===== src/rtl/seq_shift_right_unit.sv =====
// ---------------------------------------------------------------------------
// seq_shift_right_unit
//
// Multi-cycle right shifter for the execute stage. It handles SRL, SRLV, SRA
// and SRAV by moving the operand one bit position per clock. This trades
// latency for area compared with a full barrel shifter.
//
// Operation sequence:
//   IDLE  : waits for start. On an accepted start it latches the operand,
//           the shift amount and the fill bit.
//   SHIFT : shifts right by one bit per clock until the count is used up.
//   DONE  : pulses done for one cycle, then returns to IDLE.
//
// A shift amount of k gives a start-to-done latency of k+1 cycles.
// Because DONE always lasts one cycle, a new operation can be accepted
// every k+2 cycles.
//
// Ports:
//   clk      in   1        single clock, rising edge
//   rst      in   1        synchronous, active-high reset
//   start    in   1        request; only looked at in IDLE
//   data_in  in   WIDTH    operand, latched on the accepted start
//   shamt    in   SHAMT_W  shift amount, latched on the accepted start
//   arith    in   1        1 = arithmetic (sign fill), 0 = logical (zero fill)
//   busy     out  1        high in SHIFT and DONE
//   done     out  1        one-cycle pulse; result is valid in that cycle
//   result   out  WIDTH    shifted value; holds until the next accepted start
//
// Parameters:
//   WIDTH    data width in bits
//   SHAMT_W  shift-amount width; 2**SHAMT_W must cover WIDTH-1
// ---------------------------------------------------------------------------
module seq_shift_right_unit #(
  parameter int WIDTH   = 32,
  parameter int SHAMT_W = 5
) (
  input  logic               clk,
  input  logic               rst,
  input  logic               start,
  input  logic [WIDTH-1:0]   data_in,
  input  logic [SHAMT_W-1:0] shamt,
  input  logic               arith,
  output logic               busy,
  output logic               done,
  output logic [WIDTH-1:0]   result
);

  typedef enum logic [1:0] {
    ST_IDLE  = 2'd0,
    ST_SHIFT = 2'd1,
    ST_DONE  = 2'd2
  } state_t;

  state_t             state;
  logic [SHAMT_W-1:0] count;  // shifts still to perform
  logic               fill;   // bit shifted in at the MSB, fixed for the whole op

  // NOTE: every register in this block uses non-blocking assignments. All
  // right-hand sides therefore read pre-edge values. This matters most in
  // SHIFT, where the count==1 test must see the value before the decrement.
  always_ff @(posedge clk) begin
    if (rst) begin
      // Reset wins over everything. An operation in flight is dropped
      // without a done pulse.
      state  <= ST_IDLE;
      result <= '0;
      count  <= '0;
      fill   <= 1'b0;
    end else begin
      case (state)
        ST_IDLE: begin
          if (start) begin
            result <= data_in;
            count  <= shamt;
            // The sign is captured once from the original operand.
            // Later shifts never re-sample it.
            fill   <= arith & data_in[WIDTH-1];
            state  <= (shamt == '0) ? ST_DONE : ST_SHIFT;
          end
        end

        ST_SHIFT: begin
          result <= {fill, result[WIDTH-1:1]};
          count  <= count - SHAMT_W'(1);
          if (count == SHAMT_W'(1)) begin
            state <= ST_DONE;
          end
        end

        ST_DONE: begin
          // Leave DONE unconditionally. Start is not looked at here, so the
          // done cycle can never overlap a new acceptance.
          state <= ST_IDLE;
        end

        default: begin
          state <= ST_IDLE;
        end
      endcase
    end
  end

  // Moore outputs taken straight from the state register.
  // Because done is only high in ST_DONE, done implies busy.
  assign busy = (state == ST_SHIFT) || (state == ST_DONE);
  assign done = (state == ST_DONE);

endmodule


===== config.mk =====
export PLATFORM = asap7
export DESIGN_NAME = seq_shift_right_unit
export DESIGN_NICKNAME = d
export VERILOG_FILES = /design/src/rtl/seq_shift_right_unit.sv
export SDC_FILE = /design/constraint.sdc
export NUM_CORES = 1
export LEC_CHECK = 0
export ABC_AREA = 1
export BUFFER_PORTS_ARGS = -buffer_cell BUFx2_ASAP7_75t_R
export CAP_MARGIN = 20
export CORE_ASPECT_RATIO = 1.1
export CORE_UTILIZATION = 35
export CORNER = TC
export DETAILED_ROUTE_END_ITERATION = 8
export PLACE_DENSITY = 0.56
export SLEW_MARGIN = 20
export SYNTH_ARGS = -nofsm -noshare
export SYNTH_HDL_FRONTEND = slang
export SYNTH_SLANG_ARGS = --single-unit

===== constraint.sdc =====
# times in ps, capacitances in fF
create_clock -name clk -period 410 [get_ports clk]
set_clock_uncertainty 15 [all_clocks]
set_input_delay 20.5 -clock clk [delete_from_list [all_inputs] [get_ports clk]]
set_output_delay 20.5 -clock clk [all_outputs]
set_load 10 [all_outputs]

Yosys cells after proc, flatten, opt, wreduce, memory -nomap -nowiden
Cells that the tools add are included.
W data, S select, Z words.
- add/subtract/negate cells: 1
- eq/ne operators: 5
- muxes and demuxes: 8
- bitwise gates (word level): 1
- reductions and logical operators: 7
- operators by type and width (cell ; number):
    $pmux W32 S2 ; 1
    $mux W32 ; 1
    $pmux W5 S2 ; 1
    $mux W2 ; 3
    $reduce_and A2 Y1 ; 3
    $eq A5 B1 Y1 const B ; 1
    $logic_not A5 Y1 ; 1
    $mux W5 ; 1
    $sub A5 B1 Y5 const B ; 1
    $ne A2 B2 Y1 const B ; 2
    $pmux W2 S2 ; 1
    $eq A2 B1 Y1 const B ; 1
    $eq A2 B2 Y1 const B ; 1
    $logic_not A2 Y1 ; 1
    $reduce_bool A2 Y1 ; 1
    $and A1 B1 Y1 ; 1
    $logic_or A1 B1 Y1 ; 1
- flip-flop bits (word level): 40
- bits of input ports: 41
- output and inout bits: 34

Longest topological paths before layout
Gate-level depths: netlist (run 1).
- depth after elaboration: 4
- gate-level depth with buffers: 6
- gate-level depth less buffers: 5

Worst setup path after synthesis (run 1)
No wires, ideal clock.
- path kind: flip-flop to output port
- from: register state[0]
- to: output port busy
- arrival: 198.5 ps
- setup slack: 176.0 ps
- stages on the path, launching flop included: 4
- buffers on the path: 0
- cells stage by stage: DFFHQNx1 > INVx2 > NOR2x1 > OR2x2
- cells in the longest elaborated chain, start to end: 2
- elaborated cells on any way between the ends: 3
- classes of those cells: 2 x eq/ne; 1 x reduce/logical
- ends and longest elaborated chain (element ; line ; source):
    start: declaration ; 54 ; state_t state;
    start signal: assignment ; 78 ; state <= (shamt == '0) ? ST_DONE : ST_SHIFT;
    $eq A2 B2 Y1 ; n/a ;
    via done ; 44 ; output logic done,
    $logic_or A1 B1 Y1 ; 105 ; assign busy = (state == ST_SHIFT) || (state == ST_DONE);
    end: declaration ; 43 ; output logic busy,
The timed path passes the listed nets, and every way through them passes these cells.

Worst setup path in the final report (run 1)
- from: register state[0]
- to: register result[31]
- cells in the longest elaborated chain, start to end: 3
- elaborated cells on any way between the ends: 6
- classes of those cells: 2 x eq/ne; 1 x mux; 3 x reduce/logical
- ends and longest elaborated chain (element ; line ; source):
    $eq A2 B1 Y1 / $logic_not A2 Y1 (equally long branches) ; 70 ; case (state)
    $reduce_bool A2 Y1 (no source line) / $ne A2 B2 Y1 (equally long branches) ; n/a ;
    $reduce_and A2 Y1 (no source line) ; n/a ;
    end signal: assignment ; 73 ; result <= data_in;
    end signal: assignment ; 83 ; result <= {fill, result[WIDTH-1:1]};
    end: declaration ; 45 ; output logic [WIDTH-1:0] result
Several ways; a longest one is shown, not always the timed one.
A chain may end at the register's enable or synchronous reset.

==> tab_implementation.tex, run 1 <==
\begin{tabular}{lr}
\hline
Metric & Value \\
\hline
\multicolumn{2}{l}{\textbf{Final layout}} \\
Final standard cell utilization of the core & 48.2\% \\
Area added between synthesis and finish & 33.5\% \\
Number of nets at the end of the flow & approximately 460 \\
Diodes inserted & 0 \\
Fraction of layout instances using a drive strength above 1 & 49.4\% \\
Fill count & 555 \\
Final cell count without fillers & 499 \\
\multicolumn{2}{l}{\textbf{Clocking}} \\
CTS clock-pin slew for the worst setup and hold paths & 43 ps \\
Setup bufs post-CTS & 0 \\
TritonCTS Buffers & 5 \\
Clock latency of the later-clocked register in the worst-skew pair & between 50 and 60 ps \\
Number of gates given a new drive strength after cts & 0 \\
Clock root cell & BUFx2\_ASAP7\_75t\_R \\
Total number of clock tree sinks & 40 \\
Clock tree from TritonCTS & done \\
Number of buffers added to fix hold violations after cts & 73 \\
CTS H-tree depth & 2 \\
Bufs on Longest Clock Path & 2 \\
\multicolumn{2}{l}{\textbf{STA}} \\
Max Fclk & approximately 3200 MHz \\
Final-report max-slew violation count & 0 \\
Fin Setup TNS & 0 ps \\
RSZ-0062 raised after global routing & false \\
Final critical delay including setup and external delays & 313 ps \\
Transition time of the tightest slew-check pin & 167 ps \\
Final hold violation count & 0 \\
Setup slack of the critical path after layout & 97.4 ps \\
Worst slew margin relative to its limit & 47.7\% \\
Tcrit/Tclk final & 76.3\% \\
Final setup vio count & 0 \\
\multicolumn{2}{l}{\textbf{Routing}} \\
Remaining DRCs & 0 \\
Post-DR wirelength/cell & between 1 and 1.5 microns \\
Final wirelength & 695 microns \\
DRT antenna net count & 0 \\
Detailed-router iteration count before antenna repair & 2 \\
Drt first-iter violations & 58 \\
Vias after detailed routing & 2,798 \\
Vias per Instance & 5.61 \\
\multicolumn{2}{l}{\textbf{Placement}} \\
Pre-CTS worst setup slack & 117 ps \\
Count of placed standard cells including taps & 415 \\
Final estimated routing congestion in global placement & 0.503 \\
Count of input and output buffers & between 70 and 80 \\
Detailed placement HPWL & 497 microns \\
\multicolumn{2}{l}{\textbf{Power}} \\
Leakage dissipation & $\sim$36 nW \\
Worst-case vdd ir drop & 1.79 mV \\
PwrDens & 8210 nW/um\^{}2 \\
Pwr Total & 0.386 mW \\
\multicolumn{2}{l}{\textbf{Worst setup path}} \\
Critical Setup Path Class & register to register \\
Startpoint class of the critical path & register \\
Biggest cell delay along the critical path & 80 ps \\
Worst EP arrival & 337 ps \\
Worst setup EP type & register \\
Worst path slowest cell & DFFHQNx1\_ASAP7\_75t\_R \\
Critical path's top delay family & flip-flops \\
Cell-by-cell trace of the critical path & INVx2 -> NAND2x2 -> BUFx6f -> NAND2x1 -> OA21x2 -> AOI21x1 \\
Maximum fanout along the worst path & 60 \\
Required time of the critical path & 434 ps \\
Number of buffers and inverters on the critical path & 2 \\
\multicolumn{2}{l}{\textbf{Synthesis}} \\
Number of warnings issued by yosys & 1 \\
Count of cell types in the netlist & 25 \\
Fraction of the yosys area taken by sequential cells & 33.1\% \\
Netlist area before placement & 35.2 sq um \\
Nets in the synthesized netlist & 321 \\
Most used DFF post-synth & DFFHQNx1\_ASAP7\_75t\_R \\
Post-synthesis instance total & 280 \\
Share of synthesized flip-flops with an asynchronous set or reset & 0\% \\
Flip-flop and latch count after synthesis & 40 \\
Mean cell area of the mapped netlist & 0.126 sq um \\
\multicolumn{2}{l}{\textbf{Die}} \\
Die Ht & 12.5 microns \\
Row count & 38 \\
Die width & around 12 microns \\
Number of top-level design ports & 75 \\
Floorplan core area & $\sim$98 sq um \\
Initial core utilization & between 30\% and 40\% \\
Total die area & 145 sq um \\
\multicolumn{2}{l}{\textbf{Min path}} \\
Min-Delay Path Class & input port to register \\
\multicolumn{2}{l}{\textbf{Global route}} \\
Vias in the first global route & approximately 2.9k \\
Pin count of the biggest net entering global routing & 61 \\
GRT Residual Overflow & 0 \\
Global-route usage over all layers & roughly 6.2\% \\
Global-route wire length before repair & 1190 microns \\
\multicolumn{2}{l}{\textbf{Run}} \\
Reported max-cap violation count & 0 \\
\multicolumn{2}{l}{\textbf{Run status}} \\
Run status & finished, final reports clean \\
\hline
\end{tabular}
stage by stage:
stage	hold slack, ps	area [sq um]
CTS	0.0405	46.8
finish	2.32	47.0
floorplan	12.0	35.2
global placement	34.4	40.8
global route	0.0904	47.0
detailed placement	34.1	40.8
state kept, by name, summed over array words and instances (netlist names):
signal,cells
state,2
result,32
fill,1
count,5
cell type report:
class | count | area, sq um | share of cell area (%)
clock inverters | 1 | 0.0729 | 0.155
inverters | 41 | 1.88 | 4.00
flip-flops and latches | 40 | 11.7 | 24.8
clock buffers | 7 | 0.598 | 1.27
repair buffers | 153 | 11.3 | 24.1
multi-input cells | 181 | 19.3 | 41.0
well taps | 76 | 2.22 | 4.71
power by group:
| part | switching (mW) | internal (mW) |
|---|---|---|
| Combinational | 0.115 | 0.0632 |
| Sequential | 0.0101 | 0.135 |
| Clock | 0.0401 | 0.0223 |
| Total | 0.166 | 0.221 |
path summary, 6_finish.rpt:
kind                                  end                    start  depth (start not counted)  slack, ps
setup / recovery  result[31]$_SDFFE_PP0P_    state[0]$_SDFFE_PP0P_                          6         97
hold reg to reg   result[29]$_SDFFE_PP0P_  result[30]$_SDFFE_PP0P_                          2         49
setup reg to reg  result[31]$_SDFFE_PP0P_    state[0]$_SDFFE_PP0P_                          6         97
hold / removal      count[2]$_SDFFE_PP0P_                 shamt[2]                          5          2
routing by layer:
layer  track usage [%]  wire length (microns)
M5                2.52                     42
M2                13.1                    272
M4                1.70                     34
M7                   0                      0
M6                   0                      0
M3                12.9                    347
tightest hold or removal path: stages:
cell	delay, ps
BUFx2_ASAP7_75t_R	15
BUFx2_ASAP7_75t_R	18
AND4x2_ASAP7_75t_R	17
NOR2x1_ASAP7_75t_R	9
AOI21x1_ASAP7_75t_R	9
synthesized netlist by cell type, drive strengths merged, types with 2 or more instances:
library cell,n,area (sq um)
BUF,18,2.41
NAND2,44,3.97
OR2,3,0.262
INV,41,1.88
NOR2,9,0.846
OAI21,40,4.67
AOI211,2,0.350
AOI21,42,4.90
AND2,3,0.262
OA21,32,3.27
DFFHQN,40,11.7
cells in the final DEF, fill, tap and decap left out, types with 2 or more instances in the layout:
cell type and n:
BUFx2_ASAP7_75t_R 155, DFFHQNx1_ASAP7_75t_R 40, NAND2x1_ASAP7_75t_R 42, NOR2x1_ASAP7_75t_R 8
INVx2_ASAP7_75t_R 2, INVx1_ASAP7_75t_R 37, OAI21x1_ASAP7_75t_R 40, AOI21x1_ASAP7_75t_R 42
AOI211x1_ASAP7_75t_R 2, AND2x2_ASAP7_75t_R 3, NAND2x2_ASAP7_75t_R 2, INVx3_ASAP7_75t_R 3
BUFx6f_ASAP7_75t_R 2, BUFx4f_ASAP7_75t_R 2, OA21x2_ASAP7_75t_R 32, OR2x2_ASAP7_75t_R 3
cells by family (layout without fill, tap and decap cells):
logic type      Yosys count  in the layout  share of synthesized area (%)
compound gates          117            117                           37.6
simple gates             62             62                           16.2
buf+inv                  59            202                           12.2
flops                    40             40                           33.1
xor+xnor                  2              2                          0.910
(Power assumes the default switching activity.)
==> inputs of run 2 (changes only) <==
- ABC_AREA: 1 -> 0
- PLACE_DENSITY: 0.56 -> 0.57
- clock period: 410 -> 326 ps (I/O delays scaled with it)
==> run 2 against run 1 <==
Sequential share of layout area grew 2.8 points; first-iteration DRC count increased by 71%; cell area down 10%; sequential cell count did not move; register-to-register slack got worse by 62 ps; non-clock buffer count fell by 22; sequential power rose by 25%; area after synthesis fell by 10%; combinational power down 12%; die area is 8.5% lower; power increased by 8.6%; highest routed layer unchanged.
==> tab_implementation.tex, run 2 <==
\begin{tabular}{lr}
\hline
Metric & Value \\
\hline
\multicolumn{2}{l}{\textbf{Synthesis}} \\
Nets in the synthesized netlist & 276 \\
Mean cell area of the mapped netlist & 0.135 sq um \\
Leading area contributor after synthesis & DFFHQNx1\_ASAP7\_75t\_R \\
Fraction of the yosys area taken by sequential cells & 36.8\% \\
Post-synthesis instance total & 235 \\
Netlist area before placement & 31.7 sq um \\
Count of cell types in the netlist & 23 \\
Biggest area contributors in the synthesized netlist & DFFHQNx1\_ASAP7\_75t\_R (37\%), AOI211x1\_ASAP7\_75t\_R (19\%), OA211x2\_ASAP7\_75t\_R (13\%) \\
Most used DFF post-synth & DFFHQNx1\_ASAP7\_75t\_R \\
Flip-flop and latch count after synthesis & 40 \\
Share of synthesized flip-flops with an asynchronous set or reset & 0\% \\
Fraction of post-synthesis cell area in the top cell type by area & roughly 37\% \\
Number of warnings issued by yosys & 1 \\
Top cells by instance count after synthesis & DFFHQNx1\_ASAP7\_75t\_R (40), INVx1\_ASAP7\_75t\_R (40), AOI211x1\_ASAP7\_75t\_R (34), OA211x2\_ASAP7\_75t\_R (34), NAND2x1\_ASAP7\_75t\_R (33) \\
\multicolumn{2}{l}{\textbf{Routing}} \\
Vias per Instance & 5.96 \\
Detailed-router iteration count before antenna repair & 2 \\
M4 wire len & 47 microns \\
Vias after detailed routing & around 2.5k \\
Sum of routed wire segments on M2 & 261 microns \\
M3 Wirelength & 304 microns \\
DRT antenna net count & 0 \\
Final wirelength & 657 microns \\
Remaining DRCs & 0 \\
Drt first-iter violations & 99 \\
Post-DR wirelength/cell & 1.54 microns \\
\multicolumn{2}{l}{\textbf{Final layout}} \\
Biggest register & result \\
Number of nets at the end of the flow & a little under 400 \\
Fraction of layout instances using a drive strength above 1 & approximately 53\% \\
Area taken by flip-flops and latches & around 12 sq um \\
Commonest non-fill, non-tap cell in the layout & BUFx2\_ASAP7\_75t\_R \\
Diodes inserted & 0 \\
Fill count & roughly 490 \\
Final cell count without fillers & 427 \\
Largest register FFs & 32 \\
Most frequent cells in the layout & BUFx2\_ASAP7\_75t\_R (134), INVx1\_ASAP7\_75t\_R (40), DFFHQNx1\_ASAP7\_75t\_R (40) \\
Regs by FF count & result (32), count (5), state (2) \\
Area added between synthesis and finish & 33.3\% \\
Area of combinational cells with multiple inputs & 16.3 sq um \\
\multicolumn{2}{l}{\textbf{Worst setup path}} \\
Required time of the critical path & 295 ps \\
Worst EP arrival & 279 ps \\
Maximum fanout along the worst path & 19 \\
Startpoint class of the critical path & register \\
Worst setup EP type & primary output \\
Critical Setup Path Class & register to primary output \\
\multicolumn{2}{l}{\textbf{Clocking}} \\
Clock tree from TritonCTS & done \\
Total number of clock tree sinks & 40 \\
CTS H-tree depth & 2 \\
Bufs on Longest Clock Path & 2 \\
TritonCTS Buffers & 5 \\
Clock root cell & BUFx2\_ASAP7\_75t\_R \\
Number of gates given a new drive strength after cts & 0 \\
Clock latency of the later-clocked register in the worst-skew pair & 54 ps \\
CTS clock-pin slew for the worst setup and hold paths & 39 ps \\
\multicolumn{2}{l}{\textbf{Die}} \\
Die Ht & 12.0 microns \\
Row count & 36 \\
Floorplan core area & 87.7 sq um \\
Number of top-level design ports & between 70 and 80 \\
Total die area & 133 sq um \\
Initial core utilization & between 30\% and 40\% \\
Die width & 11.1 microns \\
\multicolumn{2}{l}{\textbf{Run}} \\
Reported max-cap violation count & 0 \\
\multicolumn{2}{l}{\textbf{Power}} \\
Leakage dissipation & 31.1 nW \\
PwrDens & between 9000 and 10,000 nW/um\^{}2 \\
Worst-case vdd ir drop & 2.36 mV \\
\multicolumn{2}{l}{\textbf{Global route}} \\
Vias in the first global route & 2,531 \\
Global-route usage over all layers & 6.14\% \\
GRT Residual Overflow & 0 \\
Global-route wire length before repair & 1080 microns \\
Pin count of the biggest net entering global routing & 67 \\
\multicolumn{2}{l}{\textbf{Placement}} \\
Final estimated routing congestion in global placement & just over 0.5 \\
Count of input and output buffers & 74 \\
Detailed placement HPWL & 445 microns \\
Count of placed standard cells including taps & 365 \\
\multicolumn{2}{l}{\textbf{STA}} \\
Final critical delay including setup and external delays & 310 ps \\
Final hold violation count & 0 \\
Worst slew margin relative to its limit & 34.6\% \\
Final setup vio count & 0 \\
Transition time of the tightest slew-check pin & 209 ps \\
Tcrit/Tclk final & 95.2\% \\
Max Fclk & approximately 3200 MHz \\
Fin Setup TNS & 0 ps \\
RSZ-0062 raised after global routing & false \\
Final-report max-slew violation count & 0 \\
\multicolumn{2}{l}{\textbf{Run status}} \\
Run status & finished, final reports clean \\
\multicolumn{2}{l}{\textbf{Min path}} \\
Min-Delay Path Class & input port to register \\
\hline
\end{tabular}
run 2: cell count changes in the layout (fill, tap and decap cells not counted), moves of 21 or more:
cell / change
OA211x2_ASAP7_75t_R: +34
BUFx2_ASAP7_75t_R: -21
OA21x2_ASAP7_75t_R: -27
AOI211x1_ASAP7_75t_R: +32
OAI21x1_ASAP7_75t_R: -40
AOI21x1_ASAP7_75t_R: -40
run 2: cells by family after synthesis:
family	count (synthesis)	synth area share, %
buf+inv	60	11.6
flops	40	36.8
compound gates	82	36.2
simple gates	53	15.4
run 2: timing repair:
item	CTS	global route
setup buffers	0	0
hold buffers	46	8
hold endpoints to repair	38	8
run 2: routing by layer:
layer  global-route usage, %  part of all wire, %  vias to the layer above
M5                      3.06                  6.7                        0
M1                         -                    -                     1054
M3                      11.8                   46                      118
M7                         0                    0                        -
M4                      2.25                  7.2                       50
M6                         0                    0                        0
M2                      13.0                   40                     1325
run 2: metrics by stage:
step | util (%) | hold slack, ps | total power, mW | worst slack (ps) | instance area [sq um]
2_1_floorplan | - | 22.4 | 0.308 | 93.3 | 31.7
3_3_place_gp | 42.8 | 38.2 | 0.334 | 71.5 | 37.5
3_5_place_dp | 42.8 | 38.6 | 0.334 | 69.5 | 37.5
4_1_cts | 47.5 | 0.362 | 0.421 | 13.6 | 41.6
5_1_grt | 48.1 | 0.0355 | 0.435 | 2.64 | 42.2
6_report | 48.1 | 2.27 | 0.420 | 15.5 | 42.2
run 2: report_power, final:
part           switching (mW)  internal, mW  total [mW]  leakage (nW)
logic                  0.0964        0.0614       0.158          21.3
clock network          0.0485        0.0327      0.0813         0.793
registers              0.0147         0.166       0.181          9.05
total                   0.160         0.260       0.420          31.1
run 2: worst paths after layout:
check,slack [ps],endpoint,startpoint,depth (start not counted)
setup / recovery,16,busy,state[0]$_SDFFE_PP0P_,4
setup reg to reg,35,result[31]$_SDFFE_PP0P_,state[1]$_SDFFE_PP0P_,4
hold / removal,2,result[7]$_SDFFE_PP0P_,data_in[7],5
hold reg to reg,41,result[22]$_SDFFE_PP0P_,result[23]$_SDFFE_PP0P_,1
run 2: cell type report:
class	count	share of cell area, %
sequential	40	27.6
inverter	41	4.28
multi-input combinational	135	38.7
tap	72	4.98
clock buffer	7	1.52
clock inverter	1	0.173
timing repair buffer	131	22.7
run 2: critical path: stages (launching register included):
cell and delay, ps:
DFFHQNx1_ASAP7_75t_R 79, INVx2_ASAP7_75t_R 35, AND2x4_ASAP7_75t_R 45, OR2x2_ASAP7_75t_R 29, BUFx2_ASAP7_75t_R 36
==> inputs of run 3 (changes only) <==
- REMOVE_ABC_BUFFERS: default -> 1
==> run 3 against run 2 <==
Critical endpoint unchanged; die area stayed put; worst hold slack better by 0.25 ps; combinational power hardly changed; worst setup slack better by 14 ps; largest cell class unchanged.
==> tab_implementation.tex, run 3 (synthesis results as in run 2) <==
\begin{tabular}{lr}
\hline
Metric & Value \\
\hline
\multicolumn{2}{l}{\textbf{STA}} \\
Final hold violation count & 0 \\
Worst hold slack across all endpoints & 2.51 ps \\
Final-report max-slew violation count & 0 \\
Transition time of the tightest slew-check pin & roughly 170 ps \\
Tcrit/Tclk final & between 90 and 100\% \\
Final setup vio count & 0 \\
Final critical delay including setup and external delays & 297 ps \\
Max Fclk & approximately 3400 MHz \\
RSZ-0062 raised after global routing & false \\
Fin Setup TNS & 0 ps \\
Worst slew margin relative to its limit & roughly half \\
\multicolumn{2}{l}{\textbf{Routing}} \\
Post-DR wirelength/cell & 1.62 microns \\
Remaining DRCs & 0 \\
DRT antenna net count & 0 \\
Vias after detailed routing & 2,523 \\
M3 Wirelength & approximately 280 microns \\
Vias per Instance & 5.98 \\
Final wirelength & just under 700 microns \\
Drt first-iter violations & 62 \\
Sum of routed wire segments on M2 & 295 microns \\
M4 wire len & 76 microns \\
Detailed-router iteration count before antenna repair & 2 \\
\multicolumn{2}{l}{\textbf{Clocking}} \\
Clock root cell & BUFx2\_ASAP7\_75t\_R \\
Clock tree from TritonCTS & done \\
CTS clock-pin slew for the worst setup and hold paths & 39 ps \\
Bufs on Longest Clock Path & 2 \\
CTS H-tree depth & 2 \\
Total number of clock tree sinks & 40 \\
Number of gates given a new drive strength after cts & 0 \\
Clock latency of the later-clocked register in the worst-skew pair & about 54 ps \\
TritonCTS Buffers & 5 \\
\multicolumn{2}{l}{\textbf{Final layout}} \\
Area added between synthesis and finish & 32.0\% \\
Biggest register & result \\
Largest register FFs & 32 \\
Fraction of layout instances using a drive strength above 1 & 52.0\% \\
Commonest non-fill, non-tap cell in the layout & BUFx2\_ASAP7\_75t\_R \\
Most frequent cells in the layout & BUFx2\_ASAP7\_75t\_R (128), INVx1\_ASAP7\_75t\_R (40), DFFHQNx1\_ASAP7\_75t\_R (40) \\
Diodes inserted & 0 \\
Non-Filler Cell Area, Final & approximately 42 sq um \\
Regs by FF count & result (32), count (5), state (2) \\
Final cell count without fillers & around 420 \\
Number of nets at the end of the flow & 390 \\
\multicolumn{2}{l}{\textbf{Placement}} \\
Cell area reported after detailed placement & between 30 and 40 sq um \\
Count of placed standard cells including taps & between 300 and 400 \\
Detailed placement HPWL & approximately 450 microns \\
Count of input and output buffers & 74 \\
Final estimated routing congestion in global placement & 0.517 \\
\multicolumn{2}{l}{\textbf{Die}} \\
Total die area & 133 sq um \\
Die width & around 11 microns \\
Initial core utilization & 36.1\% \\
Row count & 36 \\
Number of top-level design ports & 75 \\
Die Ht & 12.0 microns \\
Floorplan core area & about 90 sq um \\
\multicolumn{2}{l}{\textbf{Min path}} \\
Min-Delay Path Class & input port to register \\
\multicolumn{2}{l}{\textbf{Power}} \\
Pwr Total & 0.416 mW \\
Worst-case vdd ir drop & approximately 2.2 mV \\
PwrDens & 9950 nW/um\^{}2 \\
Leakage dissipation & 30.7 nW \\
\multicolumn{2}{l}{\textbf{Global route}} \\
GRT Residual Overflow & 0 \\
Global-route wire length before repair & 1130 microns \\
Global-route usage over all layers & between 6 and 7\% \\
Pin count of the biggest net entering global routing & 67 \\
Vias in the first global route & 2,504 \\
\multicolumn{2}{l}{\textbf{Worst setup path}} \\
Maximum fanout along the worst path & 9 \\
Critical Setup Path Class & register to primary output \\
Startpoint class of the critical path & register \\
Worst EP arrival & 265 ps \\
Required time of the critical path & 295 ps \\
Worst setup EP type & primary output \\
\multicolumn{2}{l}{\textbf{Run status}} \\
Run status & finished, final reports clean \\
\multicolumn{2}{l}{\textbf{Run}} \\
Reported max-cap violation count & 0 \\
\hline
\end{tabular}
[run 3: final cells by class]
cell class | count | area (sq um)
Fill cell | 475 | 45.9
Multi-Input combinational cell | 135 | 16.3
Sequential cell | 40 | 11.7
Timing Repair Buffer | 126 | 9.23
Tap cell | 72 | 2.10
Inverter | 41 | 1.81
Clock buffer | 7 | 0.598
Clock inverter | 1 | 0.0729
[run 3: stage by stage]
step	util, %	worst slack [ps]
6_report	47.7	29.2
5_1_grt	47.7	20.6
4_1_cts	47.7	28.5
3_5_place_dp	42.8	68.6
3_3_place_gp	42.8	71.1
2_1_floorplan	-	58.2
[run 3: power breakdown]
part           leakage, nW  switching (mW)  internal [mW]
registers             9.05          0.0148          0.166
logic                 20.9          0.0965         0.0607
clock network        0.691          0.0498         0.0280
total                 30.7           0.161          0.255
[run 3: final timing paths]
kind	start	endpoint	slack, ps	cells after the start
hold / removal	data_in[21]	result[21]$_SDFFE_PP0P_	3	5
setup reg to reg	state[0]$_SDFFE_PP0P_	result[29]$_SDFFE_PP0P_	49	5
setup / recovery	state[0]$_SDFFE_PP0P_	busy	29	4
hold reg to reg	result[22]$_SDFFE_PP0P_	result[21]$_SDFFE_PP0P_	41	1
[run 3: layer usage]
layer	global-route usage [%]	part of all wire, %
M2	15.5	43
M3	11.2	41
M4	2.86	11
M5	2.18	4.1
M6	0	0
M7	0	0
[run 3: what timing repair did]
action / 4_1_cts / 5_1_grt
endpoints found under the hold margin: 40 / 0
setup buffers: 0 / 0
hold buffers: 49 / 0
[run 3: critical path: stages, from the launching register on]
cell and delay, ps:
DFFHQNx1_ASAP7_75t_R 79, INVx2_ASAP7_75t_R 36, AND2x4_ASAP7_75t_R 35, OR2x2_ASAP7_75t_R 22, BUFx2_ASAP7_75t_R 36
